[src/rtl/fetch_stage.sv]
// Instruction fetch stage: drives the instruction memory handshake, owns the PC,
// and feeds the IF/ID register through a one-entry skid buffer when decode stalls.
module fetch_stage #(
    parameter logic [31:0] RESET_PC = 32'h0000_0000
) (
    input  logic        clk,
    input  logic        rst_n,
    output logic        imem_req,
    output logic [31:0] imem_addr,
    input  logic        imem_ready,
    input  logic [31:0] imem_rdata,
    input  logic        stall,
    input  logic        branch_taken,
    input  logic [31:0] branch_target,
    output logic        if_id_valid,
    output logic [31:0] if_id_pc,
    output logic [31:0] if_id_instr,
    output logic [6:0]  if_id_opcode
);
    typedef enum logic [1:0] {IDLE, FETCH, HOLD, DISCARD} state_t;

    state_t      state_q, state_d;
    logic [31:0] pc_q, pc_d;
    logic [31:0] tgt_q, tgt_d;
    logic [31:0] skid_pc_q, skid_pc_d;
    logic [31:0] skid_instr_q, skid_instr_d;
    logic        v_q, v_d;
    logic [31:0] ipc_q, ipc_d;
    logic [31:0] iinstr_q, iinstr_d;
    logic [31:0] tgt_aligned;

    assign tgt_aligned = {branch_target[31:2], 2'b00};

    always_ff @(posedge clk or negedge rst_n) begin
        if (!rst_n) begin
            state_q      <= IDLE;
            pc_q         <= RESET_PC;
            tgt_q        <= '0;
            skid_pc_q    <= '0;
            skid_instr_q <= '0;
            v_q          <= 1'b0;
            ipc_q        <= '0;
            iinstr_q     <= '0;
        end else begin
            state_q      <= state_d;
            pc_q         <= pc_d;
            tgt_q        <= tgt_d;
            skid_pc_q    <= skid_pc_d;
            skid_instr_q <= skid_instr_d;
            v_q          <= v_d;
            ipc_q        <= ipc_d;
            iinstr_q     <= iinstr_d;
        end
    end

    always_comb begin
        state_d = state_q;
        case (state_q)
            IDLE:    state_d = FETCH;
            FETCH: begin
                if (branch_taken)            state_d = imem_ready ? FETCH : DISCARD;
                else if (imem_ready && stall) state_d = HOLD;
            end
            HOLD:    if (branch_taken || !stall) state_d = FETCH;
            DISCARD: if (imem_ready) state_d = FETCH;
            default: state_d = IDLE;
        endcase
    end

    // Datapath next-state. IF/ID holds under stall unless flushed; otherwise it
    // bubbles, and a delivered word below overrides the bubble.
    always_comb begin
        pc_d         = pc_q;
        tgt_d        = tgt_q;
        skid_pc_d    = skid_pc_q;
        skid_instr_d = skid_instr_q;
        ipc_d        = ipc_q;
        iinstr_d     = iinstr_q;
        v_d          = (branch_taken || !stall) ? 1'b0 : v_q;
        case (state_q)
            IDLE: if (branch_taken) pc_d = tgt_aligned;
            FETCH: begin
                if (branch_taken) begin
                    if (imem_ready) pc_d  = tgt_aligned;
                    else            tgt_d = tgt_aligned;
                end else if (imem_ready) begin
                    pc_d = pc_q + 32'd4;
                    if (stall) begin
                        skid_pc_d    = pc_q;
                        skid_instr_d = imem_rdata;
                    end else begin
                        ipc_d    = pc_q;
                        iinstr_d = imem_rdata;
                        v_d      = 1'b1;
                    end
                end
            end
            HOLD: begin
                if (branch_taken) begin
                    pc_d = tgt_aligned;
                end else if (!stall) begin
                    ipc_d    = skid_pc_q;
                    iinstr_d = skid_instr_q;
                    v_d      = 1'b1;
                end
            end
            DISCARD: begin
                // A flush arriving while draining replaces the pending target.
                if (branch_taken) tgt_d = tgt_aligned;
                if (imem_ready)   pc_d  = branch_taken ? tgt_aligned : tgt_q;
            end
            default: ;
        endcase
    end

    always_comb begin
        imem_req     = (state_q == FETCH) || (state_q == DISCARD);
        imem_addr    = pc_q;
        if_id_valid  = v_q;
        if_id_pc     = ipc_q;
        if_id_instr  = iinstr_q;
        if_id_opcode = iinstr_q[6:0];
    end
endmodule

[config.mk]
export PLATFORM = asap7
export DESIGN_NAME = fetch_stage
export DESIGN_NICKNAME = d
export VERILOG_FILES = /design/src/rtl/fetch_stage.sv
export SDC_FILE = /design/constraint.sdc
export NUM_CORES = 1
export LEC_CHECK = 0
export BUFFER_PORTS_ARGS = -buffer_cell BUFx4_ASAP7_75t_R
export CELL_PAD_IN_SITES_DETAIL_PLACEMENT = 2
export CELL_PAD_IN_SITES_GLOBAL_PLACEMENT = 2
export CORE_MARGIN = 1
export CORE_UTILIZATION = 39
export CORNER = WC
export DETAILED_ROUTE_END_ITERATION = 8
export PLACE_DENSITY = 0.87
export SYNTH_ARGS = -nofsm -noshare
export SYNTH_HDL_FRONTEND = slang
export SYNTH_SLANG_ARGS = --single-unit
[constraint.sdc]
# times in ps, capacitances in fF
create_clock -name clk -period 550 [get_ports clk]
set_clock_uncertainty 10 [all_clocks]
set_input_delay 82.5 -clock clk [delete_from_list [all_inputs] [get_ports clk]]
set_output_delay 82.5 -clock clk [all_outputs]
set_load 3 [all_outputs]
Word-level counts from Yosys, hierarchy flattened
Index checks and enable logic that the tools add are counted.
{"block": "classes", "add_sub_neg": 1, "n_mul": 0, "div": 0, "order_cmp": 0, "n_eq_ne": 14, "n_shift": 0, "muxes": 34, "bitwise": 1, "reduce_logical": 13}
{"op": "$mux W32", "n": 18}
{"op": "$pmux W32 S2", "n": 3}
{"op": "$pmux W32 S3", "n": 1}
{"op": "$add A32 B3 Y32 const B", "n": 1}
{"op": "$ne A2 B2 Y1 const B", "n": 9}
{"op": "$mux W2", "n": 5}
{"op": "$reduce_and A3 Y1", "n": 3}
{"op": "$pmux W2 S4", "n": 1}
{"op": "$reduce_and A6 Y1", "n": 1}
{"op": "$mux W1", "n": 5}
{"op": "$eq A2 B2 Y1 const B", "n": 2}
{"op": "$reduce_and A4 Y1", "n": 1}
{"op": "$reduce_bool A2 Y1", "n": 2}
{"op": "$ne A3 B3 Y1 const B", "n": 1}
{"op": "$eq A2 B1 Y1 const B", "n": 1}
{"op": "$logic_not A2 Y1", "n": 1}
{"op": "$logic_or A1 B1 Y1", "n": 2}
{"op": "$ne A2 B1 Y1 const B", "n": 1}
{"op": "$pmux W1 S2", "n": 1}
{"op": "$reduce_or A2 Y1", "n": 1}
{"op": "$logic_and A1 B1 Y1", "n": 1}
{"op": "$logic_not A1 Y1", "n": 1}
{"op": "$not A1 Y1", "n": 1}
{"block": "totals", "reg_bits": 195, "latch_bits": 0, "ramBits": 0, "rom_bits": 0, "input_bits": 69, "output_inout_bits": 105, "wordCells": 71, "n_memories": 0}

Logic depth before layout (Yosys ltp)
Gate-level depths: netlist (run 1).
{"block": "depth", "word_depth": 7, "ltp_mapped": 8, "depth_no_buf": 5}

Least setup slack after synthesis (run 1)
Ideal clock, no wire load.
{"block": "synth_path", "path_type": "reg2reg", "start": "register pc_q[5] (netlist: imem_addr[5])", "end": "register pc_q[25] (netlist: imem_addr[25])", "setup_time_ps": 41.4, "arrival_ps": 444.1, "required_time_ps": 498.6, "path_slack_ps": 54.5, "stages_incl_launch_ff": 7, "n_path_buf": 1, "period_less_slack_ps": 495.5, "cell_sequence": "DFFASRHQNx1 -> OR5x1 -> OR5x1 -> BUFx2 -> OR4x1 -> AO221x1 -> AOI22x1"}
{"block": "synth_via", "elab_chain_cells": 4}
{"element": "start, declared", "line_no": "23", "rtl": "logic [31:0] pc_q, pc_d;"}
{"element": "start signal, assigned", "line_no": "46", "rtl": "pc_q <= pc_d;"}
{"element": "$add A32 B3 Y32", "line_no": "87", "rtl": "pc_d = pc_q + 32'd4;"}
{"element": "$mux W32", "line_no": "86", "rtl": "end else if (imem_ready) begin"}
{"element": "$mux W32", "line_no": "83", "rtl": "if (branch_taken) begin"}
{"element": "$pmux W32 S3", "line_no": "80", "rtl": "case (state_q)"}
No other way between the ends. The select of a mux whose other input is x is not followed.
A chain may end at the register's enable or synchronous reset.

Worst setup path in the final report (run 1)
{"block": "layout_path", "start": "register state_q[1]", "end": "register iinstr_q[5] (netlist: if_id_instr[5])"}
{"block": "layout_via", "elab_chain_cells": 3, "word_cells_on_any_way": 10, "cone_classes": "eq/ne: 7; mux: 1; reduce/logical: 2"}
{"element": "start, declared", "line_no": "22", "rtl": "state_t state_q, state_d;"}
{"element": "start signal, assigned", "line_no": "45", "rtl": "state_q <= state_d;"}
{"element": "$eq A2 B2 Y1 or $eq A2 B1 Y1 (tied branches)", "line_no": "80"}
{"element": "$ne A2 B2 Y1 (no source line) or $reduce_bool A2 Y1 (tied branches)"}
{"element": "$reduce_and A6 Y1 (no source line)"}
{"element": "end signal, assigned", "line_no": "52", "rtl": "iinstr_q <= iinstr_d;"}
{"element": "end, declared", "line_no": "29", "rtl": "logic [31:0] iinstr_q, iinstr_d;"}
Several ways; a longest one is shown, not always the timed one.

==> summary.md, run 1 <==
| Metric | Value |
|---|---|
| Worst-skew pair later-pin latency | 131 ps |
| Worst hold path type | primary input to flip-flop |
| Diode count | 0 |
| Fraction of registers with async set/reset | 1.00 |
| Pins Over Slew Limit | 0 |
| Combinational Power Share | 0.380 |
| FF-to-FF End | if_id_instr[5] |
| Via count | 12000 |
| M4 WL | 294 um |
| Hold_buf cts | 69 |
| CTS max path bufs | 2 |
| Routed WL per cell | 2.53 um |
| Power Density | 6170 mW/mm2 |
| Seq/Total Area, Yosys | 0.474 |
| Drc violations | 0 |
| Number of port buffers | 171 |
| Post-synthesis cell count | 1099 |
| Max Clk Rate | 1920 MHz |
| Post-Syn Area | 156 um2 |
| Hpwl dp | 2890 um |
| WP data arrival | 630 ps |
| Peak VDD IR | 2310 uV |
| Via density | 7.12 |
| CTS sink count | 195 |
| Commonest cells after routing, fill and taps aside | DFFASRHQNx1, TIEHIx1, BUFx4, AO21x1, INVx1 |
| IO Count | 174 |
| Clock-pin transition on the worst setup and hold timing paths | 28 ps |
| Initial Util | 0.397 |
| Hold Startpoint | imem_rdata[25] |
| Avg Synthesized Cell Area | 0.142 um2 |
| Slew headroom | 0.439 |
| DRT M2 WL | 1710 um |
| Setup Buffers After CTS | 0 |
| TNS Setup | 0 ps |
| #FFs+latches synth | 195 |
| Layout fillers | 2597 |
| Die X | 22.0 um |
| Root Buffer Master | BUFx4 |
| Clock network fraction of total power | 0.214 |
| R2R setup slack | 30 ps |
| Top fanout value on the critical path | 65 |
| Power consumption | 1.20 mW |
| Nets | 1598 |
| CTS tree | done |
| Row count | 73 |
| CORE AREA | 393 um2 |
| Ys Warns | 1 |
| Fin crit share | 0.946 |
| Synth-to-Final Area Change | 25.3% |
| First-pass GRT wire length | 6570 um |
| P_sw | 0.413 mW |
| Die ar. | 484 um2 |
| Final Hold Vio Count | 0 |
| Fraction of layout cells with a size suffix above 1 | 0.333 |
| Int Power | 0.789 mW |
| Post-route ant nets | 0 |
| Critical path type | flip-flop to flip-flop |
| Die height | 22.0 um |
| R2r worst-path depth | 6 |
| Reg-to-Reg Start | state_q[1] |
| Worst Hold End | skid_instr_q[25] |
| Hold Path Stages | 3 |
| Drt total wl | 4260 um |
| Reg power frac | 0.406 |
| # setup viols final | 0 |
| Critical path endpoint category | flip-flop |
| M3 wire length | 2150 um |
| Main synth FF type | DFFASRHQNx1 |
| CTS H-tree lvls | 4 |
| Setup crit start kind | flip-flop |
| Sw frac | 0.343 |
| Largest net degree at the start of global routing | 66 |
| Status | finished clean |
| Synth cell types | 35 |
| Vias in the first global route | 11600 |
| RSZ-0062 raised after global routing | no |
| Final Wtd Congestion | 0.569 |
| Initial DRC Count | 245 |
| GRT overflow | 0 |
| CTS buffer count | 17 |
| All-Layer GR Usage | 0.107 |
| Min Tclk post-route | 520 ps |
| Worst-Margin Slew | 180 ps |
| DR pass1 iterations | 4 |
| Max-Cap Viols | 0 |
| Worst Path Required | 659 ps |
| Leak pwr | 1820 nW |
[how the worst max path moves through the flow]
stage                 startpoint             end  slack, ps  cells after the start
finish                state_q[1]  if_id_instr[5]         30                      6
global route          state_q[1]   skid_pc_q[10]         11                      6
CTS                   state_q[0]        imem_req         32                      3
detailed placement    state_q[1]   skid_pc_q[10]         41                      6
global placement      state_q[1]    skid_pc_q[4]         48                      6
floorplan           imem_addr[5]   imem_addr[25]         55                      6
[cell usage after synthesis, types with 5 or more instances]
cell	n	area, um2
DFFASRHQNx1	195	73.9
AO21x1	153	13.4
INVx1	133	5.82
NOR2x1	108	9.45
OA21x2	93	9.49
BUFx2	84	6.12
NAND2x1	76	6.65
AND2x2	37	3.24
AOI211x1	33	5.77
OR3x1	25	2.19
AO32x1	20	2.33
AOI22x1	18	2.62
OR4x1	14	1.43
OR2x2	12	1.05
OA211x2	10	1.17
AOI21x1	9	1.05
AND3x1	8	0.700
AO221x1	8	1.17
OAI21x1	8	0.933
OAI22x1	8	1.17
BUFx3	7	0.612
OA22x2	6	0.875
AO22x1	5	0.656
OR4x2	5	0.583
OR5x1	5	0.583
[logic make-up (layout without fill, tap and decap cells)]
family                    count (synthesis)  count (layout)  share of synthesized area
xor gates and xnor gates                  2               2                    0.00206
DFF                                     195             195                      0.474
buffers and inverters                   226             475                     0.0824
other                                     1             195                   0.000281
AOI/OAI and AO/OA                       376             376                      0.267
and+or+nand+nor                         299             299                      0.174
[power groups by stage]
stage	Sequential, mW	Clock, mW	Combinational (mW)
CTS	0.488	0.261	0.457
global route	0.495	0.272	0.481
finish	0.489	0.258	0.458
detailed placement	0.494	0	0.448
global placement	0.491	0	0.440
floorplan	0.487	0	0.306
[critical path, cell delays in order, from the launching register on]
cell,delay (ps)
DFFASRHQNx1,130
INVx1,68
NAND2x1,62
BUFx6f,88
NOR2x1,41
AO21x1,40
OA21x2,42
[metrics by stage]
stage	area (um2)	util	std cells	hold slack [ps]	worst slack [ps]
CTS	194	0.495	1677	0.532	31.6
detailed placement	184	0.469	1576	77.1	41.3
global route	195	0.497	1688	0.182	11.1
finish	195	0.497	1688	9.03	29.6
global placement	184	0.469	1576	76.2	48.3
floorplan	164	-	1293	44.3	54.5
[cell type report]
type | count | area, um2 | share of cell area
tie cells | 195 | 8.53 | 0.0437
repair buffers | 310 | 28.5 | 0.146
clock inverters | 10 | 0.860 | 0.00441
clock buffers | 22 | 4.30 | 0.0220
inverters | 133 | 5.82 | 0.0298
flip-flops and latches | 195 | 73.9 | 0.379
well taps | 146 | 4.26 | 0.0218
multi-input cells | 677 | 69.1 | 0.354
[layer usage]
layer	GRT usage	part of all wire
M7	0	0
M6	0	0
M5	0.0242	0.025
M4	0.0209	0.069
M3	0.223	0.50
M2	0.256	0.40
[registers in the layout, indices dropped and copies added (netlist names)]
signal,flops
skid_pc_q,32
if_id_pc,32
state_q,2
skid_instr_q,32
if_id_valid,1
imem_addr,32
if_id_instr,32
tgt_q,32
Power figures use the tool's default switching activity.
==> inputs of run 2 (changes only) <==
--- a/config.mk
+++ b/config.mk
@@ -6,7 +6,7 @@
 export NUM_CORES = 1
 export LEC_CHECK = 0
 export BUFFER_PORTS_ARGS = -buffer_cell BUFx4_ASAP7_75t_R
-export CELL_PAD_IN_SITES_DETAIL_PLACEMENT = 2
+export CELL_PAD_IN_SITES_DETAIL_PLACEMENT = 0
 export CELL_PAD_IN_SITES_GLOBAL_PLACEMENT = 2
 export CORE_MARGIN = 1
 export CORE_UTILIZATION = 39
==> run 2 against run 1 <==
Sequential share of layout area fell by 0.071 points. Combinational power shrank 2%. Power fell by 1.8%. Cell count rose by 0.30%. Non-clock buffer count increased by 5. Register-to-register slack hardly changed. Worst hold slack gained 1.3 ps. First-iteration DRC count fell by 13%. Sequential cell count unchanged. Die area unchanged. Largest cell class unchanged. Highest routed layer unchanged.
==> summary.md, run 2 (synthesis results as in run 1) <==
| Metric | Value |
|---|---|
| Status | finished clean (unchanged) |
| Synth-to-Final Area Change | 25.5% (was 25.3%) |
| IO Count | 174 (unchanged) |
| GRT overflow | 0 (unchanged) |
| Die height | 22.0 um (unchanged) |
| CTS H-tree lvls | 4 (unchanged) |
| Max-Cap Viols | 0 (unchanged) |
| Worst hold path type | primary input to flip-flop (unchanged) |
| Slew headroom | 0.469 (was 0.439) |
| Critical path type | flip-flop to flip-flop (unchanged) |
| Worst-skew pair later-pin latency | 131 ps (about the same) |
| DRT M2 WL | 1580 um (was 1710 um) |
| Final Wtd Congestion | 0.569 (unchanged) |
| Min Tclk post-route | 521 ps (was 520 ps) |
| # setup viols final | 0 (unchanged) |
| Largest net degree at the start of global routing | 66 (unchanged) |
| Leak pwr | 1820 nW (about the same) |
| Root Buffer Master | BUFx4 (unchanged) |
| Setup Buffers After CTS | 0 (unchanged) |
| Routed WL per cell | 2.15 um (was 2.53 um) |
| Hold Path Stages | 3 (unchanged) |
| CTS sink count | 195 (unchanged) |
| Die X | 22.0 um (unchanged) |
| Diode count | 0 (unchanged) |
| Via count | 11700 (was 12000) |
| CTS tree | done (unchanged) |
| CTS buffer count | 17 (unchanged) |
| Die ar. | 484 um2 (unchanged) |
| Initial DRC Count | 214 (was 245) |
| Drt total wl | 3650 um (was 4260 um) |
| Row count | 73 (unchanged) |
| Via density | 6.90 (was 7.12) |
| Vias in the first global route | 10400 (was 11600) |
| R2r worst-path depth | 6 (unchanged) |
| Worst-Margin Slew | 170 ps (was 180 ps) |
| Fraction of layout cells with a size suffix above 1 | 0.335 (was 0.333) |
| Nets | 1603 (was 1598) |
| Final Hold Vio Count | 0 (unchanged) |
| Top fanout value on the critical path | 39 (was 65) |
| CTS max path bufs | 2 (unchanged) |
| Dpl ws | 37.4 ps (was 41.3 ps) |
| Clock-pin transition on the worst setup and hold timing paths | 27 ps (was 28 ps) |
| Power Density | 6050 mW/mm2 (was 6170 mW/mm2) |
| Worst Path Required | 638 ps (was 659 ps) |
| Pins Over Slew Limit | 0 (unchanged) |
| Drc violations | 0 (unchanged) |
| Hpwl dp | 2560 um (was 2890 um) |
| DR pass1 iterations | 4 (unchanged) |
| Power consumption | 1.18 mW (was 1.20 mW) |
| Max Clk Rate | 1920 MHz (about the same) |
| Fin crit share | 0.948 (was 0.946) |
| M3 wire length | 1670 um (was 2150 um) |
| CORE AREA | 393 um2 (unchanged) |
| TNS Setup | 0 ps (unchanged) |
| Initial Util | 0.397 (unchanged) |
| Setup crit start kind | flip-flop (unchanged) |
| First-pass GRT wire length | 5660 um (was 6570 um) |
| WP data arrival | 609 ps (was 630 ps) |
| All-Layer GR Usage | 0.0921 (was 0.107) |
| Critical path endpoint category | flip-flop (unchanged) |
| Final Worst Setup Slack | 28.8 ps (was 29.6 ps) |
| Number of port buffers | 171 (unchanged) |
| Commonest cells after routing, fill and taps aside | DFFASRHQNx1, TIEHIx1, BUFx4, AO21x1, INVx1 (unchanged) |
| Post-route ant nets | 0 (unchanged) |
| RSZ-0062 raised after global routing | no (unchanged) |
| Peak VDD IR | 2200 uV (was 2310 uV) |
| M4 WL | 292 um (was 294 um) |
[run 2: final timing paths]
path | end | from | slack [ps]
worst max register to register | skid_pc_q[22] | state_q[1] | 29
max in group asynchronous | skid_pc_q[15] | rst_n | 364
worst min-delay path | skid_instr_q[20] | imem_rdata[20] | 10
min in group asynchronous | imem_addr[17] | rst_n | 18
worst min register to register | tgt_q[0] | tgt_q[0] | 78
worst max-delay path | skid_pc_q[22] | state_q[1] | 29
[run 2: report_power, final]
part	internal [mW]	total (mW)	switching [mW]
sequential	0.422	0.486	0.0635
clock	0.126	0.248	0.122
combinational	0.235	0.450	0.214
total	0.782	1.18	0.399
[run 2: area by class of cell]
type	count	area [um2]
tap	146	4.26
timing repair buffer	315	28.8
clock buffer	22	4.07
multi-input combinational	677	69.1
fill	2105	197
sequential	195	73.9
clock inverter	10	1.09
inverter	133	5.82
tie	195	8.53
[run 2: per-layer routing]
metal  up-vias  share of wire  GRT usage
M7           -              0          0
M6           0              0          0
M5           0          0.029     0.0243
M4         115          0.080     0.0244
M3         622           0.46      0.170
M2        6563           0.43      0.236
M1        4377              -          -
[run 2: critical path, stage by stage (launching register included)]
cell and delay, ps:
DFFASRHQNx1 131, INVx1 69, OR3x1 62, OR3x1 55, BUFx5 65, NAND2x1 35, OA21x2 37
[run 2: metrics by stage]
step / hold slack (ps) / area [um2] / std cells / utilization
2_1_floorplan: 44.3 / 164 / 1293 / -
3_3_place_gp: 76.2 / 184 / 1576 / 0.469
3_5_place_dp: 76.2 / 184 / 1576 / 0.469
4_1_cts: 2.57 / 195 / 1678 / 0.495
5_1_grt: 0.0446 / 196 / 1693 / 0.498
6_report: 10.4 / 196 / 1693 / 0.498
[run 2: timing repair]
action | 4_1_cts | 5_1_grt
endpoints found under the hold margin | 139 | 15
endpoints found under the setup margin | 0 | 0
hold buffers | 70 | 15
==> inputs of run 3 (changes only) <==
--- a/config.mk
+++ b/config.mk
@@ -5,6 +5,7 @@
 export SDC_FILE = /design/constraint.sdc
 export NUM_CORES = 1
 export LEC_CHECK = 0
+export ABC_AREA = 1
 export BUFFER_PORTS_ARGS = -buffer_cell BUFx4_ASAP7_75t_R
 export CELL_PAD_IN_SITES_DETAIL_PLACEMENT = 0
 export CELL_PAD_IN_SITES_GLOBAL_PLACEMENT = 2
==> run 3 against run 2 <==
Via count increased by 1.9%. Final area increased by 4.7%. Power increased by 61%. Critical path depth unchanged. Clock power increased by 5%. Register-to-register slack improved by 8 ps. Cell count increased by 6.3%. Largest power group is now combinational cells.
==> summary.md, run 3 <==
| Metric | Value |
|---|---|
| Status | finished clean (unchanged) |
| Worst path most repeated cell | BUFx2 (was OR3x1) |
| Max Clk Rate | 1950 MHz (was 1920 MHz) |
| Setup crit start kind | flip-flop (unchanged) |
| Main combinational cell family by area after synthesis | compound AO/OA/AOI/OAI gates (unchanged) |
| Post-synthesis cell count | 1215 (was 1099) |
| Pins Over Slew Limit | 0 (unchanged) |
| Ys Warns | 1 (unchanged) |
| Reg area | 73.9 um2 (unchanged) |
| TNS Setup | 0 ps (unchanged) |
| Yosys top cell area share | 0.445 (was 0.474) |
| Fin crit share | 0.933 (was 0.948) |
| Critical path endpoint category | flip-flop (unchanged) |
| Routed WL per cell | 2.10 um (was 2.15 um) |
| Adder-cell area share of the yosys netlist | 0 (unchanged) |
| Worst-skew pair later-pin latency | 131 ps (about the same) |
| Layout fillers | 2294 (was 2105) |
| Critical path type | flip-flop to flip-flop (unchanged) |
| CTS max path bufs | 2 (unchanged) |
| M2 Usage GRT | 0.227 (was 0.236) |
| Worst hold path type | primary input to async pin (was primary input to flip-flop) |
| Post-Layout Cell Count | 1799 (was 1693) |
| Max-Cap Viols | 0 (unchanged) |
| Via density | 6.62 (was 6.90) |
| DRT M2 WL | 1650 um (was 1580 um) |
| Most common cell after layout, fill and taps aside | NOR2x1 |
| Worst Path Required | 632 ps (was 638 ps) |
| Slew headroom | 0.208 (was 0.469) |
| DR pass1 iterations | 4 (unchanged) |
| Top-count cell post-synth | NOR2x1 (was DFFASRHQNx1) |
| Largest area contributor in the netlist | DFFASRHQNx1 (unchanged) |
| R2r worst-path depth | 6 (unchanged) |
| Nets | 1703 (was 1603) |
| #FFs+latches synth | 195 (unchanged) |
| Top fanout value on the critical path | 24 (was 39) |
| Simple-Gate Fraction of Synth Area | 0.194 (was 0.174) |
| Worst path depth | 6 (unchanged) |
| First-pass GRT wire length | 5840 um (was 5660 um) |
| RSZ-0062 raised after global routing | no (unchanged) |
| Fraction of registers with async set/reset | 1.00 (unchanged) |
| # setup viols final | 0 (unchanged) |
| Final core utilization | 0.485 (was 0.498) |
| All-Layer GR Usage | 0.0902 (was 0.0921) |
| DP Cell Count | 1684 (was 1576) |
| M3 Use GR | 0.173 (was 0.170) |
| Seq/Total Area, Yosys | 0.445 (was 0.474) |
| Die ar. | 512 um2 (was 484 um2) |
| Synth-to-Final Area Change | 23.3% (was 25.5%) |
| Power Density | 9290 mW/mm2 (was 6050 mW/mm2) |
| Power consumption | 1.90 mW (was 1.18 mW) |
| Commonest cells after routing, fill and taps aside | NOR2x1, DFFASRHQNx1, TIEHIx1, INVx1, BUFx4 (was DFFASRHQNx1, TIEHIx1, BUFx4, AO21x1, INVx1) |
| Multi-input gate area | 76.4 um2 (was 69.1 um2) |
| Layer with the highest usage | M2 (unchanged) |
| Drt total wl | 3780 um (was 3650 um) |
| Cell family with most CP delay | buffers and inverters (was simple AND/OR/NAND/NOR gates) |
| Clock-pin transition on the worst setup and hold timing paths | 29 ps (was 27 ps) |
| Synth cell count leaders | NOR2x1, DFFASRHQNx1, INVx1 (was DFFASRHQNx1, AO21x1, INVx1) |
| Drc violations | 0 (unchanged) |
| CTS H-tree lvls | 4 (unchanged) |
| Compound-Gate Fraction of Synth Area | 0.264 (was 0.267) |
| Root Buffer Master | BUFx4 (unchanged) |
| Vias in the first global route | 10700 (was 10400) |
| CTS buffer count | 17 (unchanged) |
| CTS sink count | 195 (unchanged) |
| XOR/XNOR Fraction of Synth Area | 0.00193 (was 0.00206) |
| Via count | 11900 (was 11700) |
| Die X | 22.6 um (was 22.0 um) |
| CP Cell Sequence | BUFx2 -> NOR2x2 -> BUFx2 -> INVx1 -> OA211x2 -> AOI22x1 (was INVx1 -> OR3x1 -> OR3x1 -> BUFx5 -> NAND2x1 -> OA21x2) |
| Initial DRC Count | 200 (was 214) |
| Initial Util | 0.393 (was 0.397) |
| Avg Synthesized Cell Area | 0.137 um2 (was 0.142 um2) |
| Buf/Inv on CP | 3 (was 2) |
| Number of port buffers | 171 (unchanged) |
| Largest cells by area after synthesis | DFFASRHQNx1, NOR2x1, AOI211x1 (was DFFASRHQNx1, AO21x1, OA21x2) |
| Row count | 76 (was 73) |
| Die height | 22.6 um (was 22.0 um) |
| M4 GRT Util | 0.0216 (was 0.0244) |
| CORE AREA | 422 um2 (was 393 um2) |
| Max stage delay on crit path | 124 ps (was 131 ps) |
| M3 wire length | 1760 um (was 1670 um) |
| Fraction of layout cells with a size suffix above 1 | 0.284 (was 0.335) |
| Worst-Margin Slew | 253 ps (was 170 ps) |
| Final Wtd Congestion | 0.554 (was 0.569) |
| Peak VDD IR | 2750 uV (was 2200 uV) |
| Hpwl dp | 2710 um (was 2560 um) |
| M4 WL | 281 um (was 292 um) |
| IO Count | 174 (unchanged) |
| GRT overflow | 0 (unchanged) |
| Post-Syn Area | 166 um2 (was 156 um2) |
| CTS tree | done (unchanged) |
| Critical Path Slowest Stage Cell | BUFx2 (was DFFASRHQNx1) |
| Diode count | 0 (unchanged) |
| WP data arrival | 595 ps (was 609 ps) |
| Post-route ant nets | 0 (unchanged) |
| Largest net degree at the start of global routing | 64 (was 66) |
| Leak pwr | 1880 nW (was 1820 nW) |
| Main synth FF type | DFFASRHQNx1 (unchanged) |
| Synth cell types | 31 (was 35) |
| Min Tclk post-route | 513 ps (was 521 ps) |
| Final Hold Vio Count | 0 (unchanged) |
run 3: cell count changes in the layout (fill, tap and decap cells not counted), sizes merged, moves of 13 or more:
cell / change
AO21: +15
AO221: +13
AO32: -14
AOI21: +21
AOI211: +31
BUF: -26
INV: +65
NAND2: +22
NOR2: +97
OA21: -84
OA211: +16
OAI21: +31
OR3: -17
OR4: -18
run 3: layout make-up:
type | count | share of cell area
clock inverters | 12 | 0.00862
well taps | 152 | 0.0217
multi-input cells | 737 | 0.373
inverters | 197 | 0.0425
clock buffers | 20 | 0.0188
tie cells | 195 | 0.0417
flip-flops and latches | 195 | 0.361
repair buffers | 291 | 0.133
run 3: power breakdown:
| part | internal (mW) | switching (mW) |
|---|---|---|
| combinational | 0.453 | 0.521 |
| sequential | 0.553 | 0.114 |
| clock | 0.126 | 0.135 |
| total | 1.13 | 0.769 |
run 3: routing by layer:
layer	vias up	share of wire
M1	4562	-
M2	6683	0.44
M3	563	0.46
M4	95	0.074
M5	0	0.025
M6	0	0
M7	-	0
run 3: worst register-to-register path, stage by stage (launching register included):
cell and delay [ps]:
DFFASRHQNx1 112, BUFx2 54, NOR2x2 21, BUFx2 124, INVx1 64, OA211x2 67, AOI22x1 23
run 3: final timing paths:
kind                           startpoint               end  slack (ps)
min in group clk           imem_rdata[22]  skid_instr_q[22]          12
min                                 rst_n     skid_pc_q[14]           9
max                            state_q[0]     imem_addr[12]          37
min reg2reg                  imem_addr[1]      imem_addr[1]          72
max reg2reg                    state_q[0]     imem_addr[12]          37
max in group asynchronous           rst_n      skid_pc_q[1]         444
run 3: timing repair:
item | in CTS | in global routing
setup buffers | 0 | 1
endpoints found under the setup margin | 1 | 11
endpoints found under the hold margin | 129 | 18
hold buffers | 64 | 18
run 3: metrics by stage:
stage | cell area (um2) | worst slack (ps) | hold WS, ps
detailed placement | 193 | 25.1 | 73.9
floorplan | 174 | 96.5 | 44.3
CTS | 203 | 8.50 | 0.923
finish | 205 | 36.7 | 9.20
global route | 205 | 20.1 | 0.0202
global placement | 193 | 25.0 | 72.8
run 3: logic make-up (layout without fill, tap and decap cells):
family | Yosys count | in the layout
AOI/OAI and AO/OA | 372 | 372
xor gates and xnor gates | 2 | 2
buffers and inverters | 282 | 520
DFF | 195 | 195
other | 1 | 195
and+or+nand+nor | 363 | 363
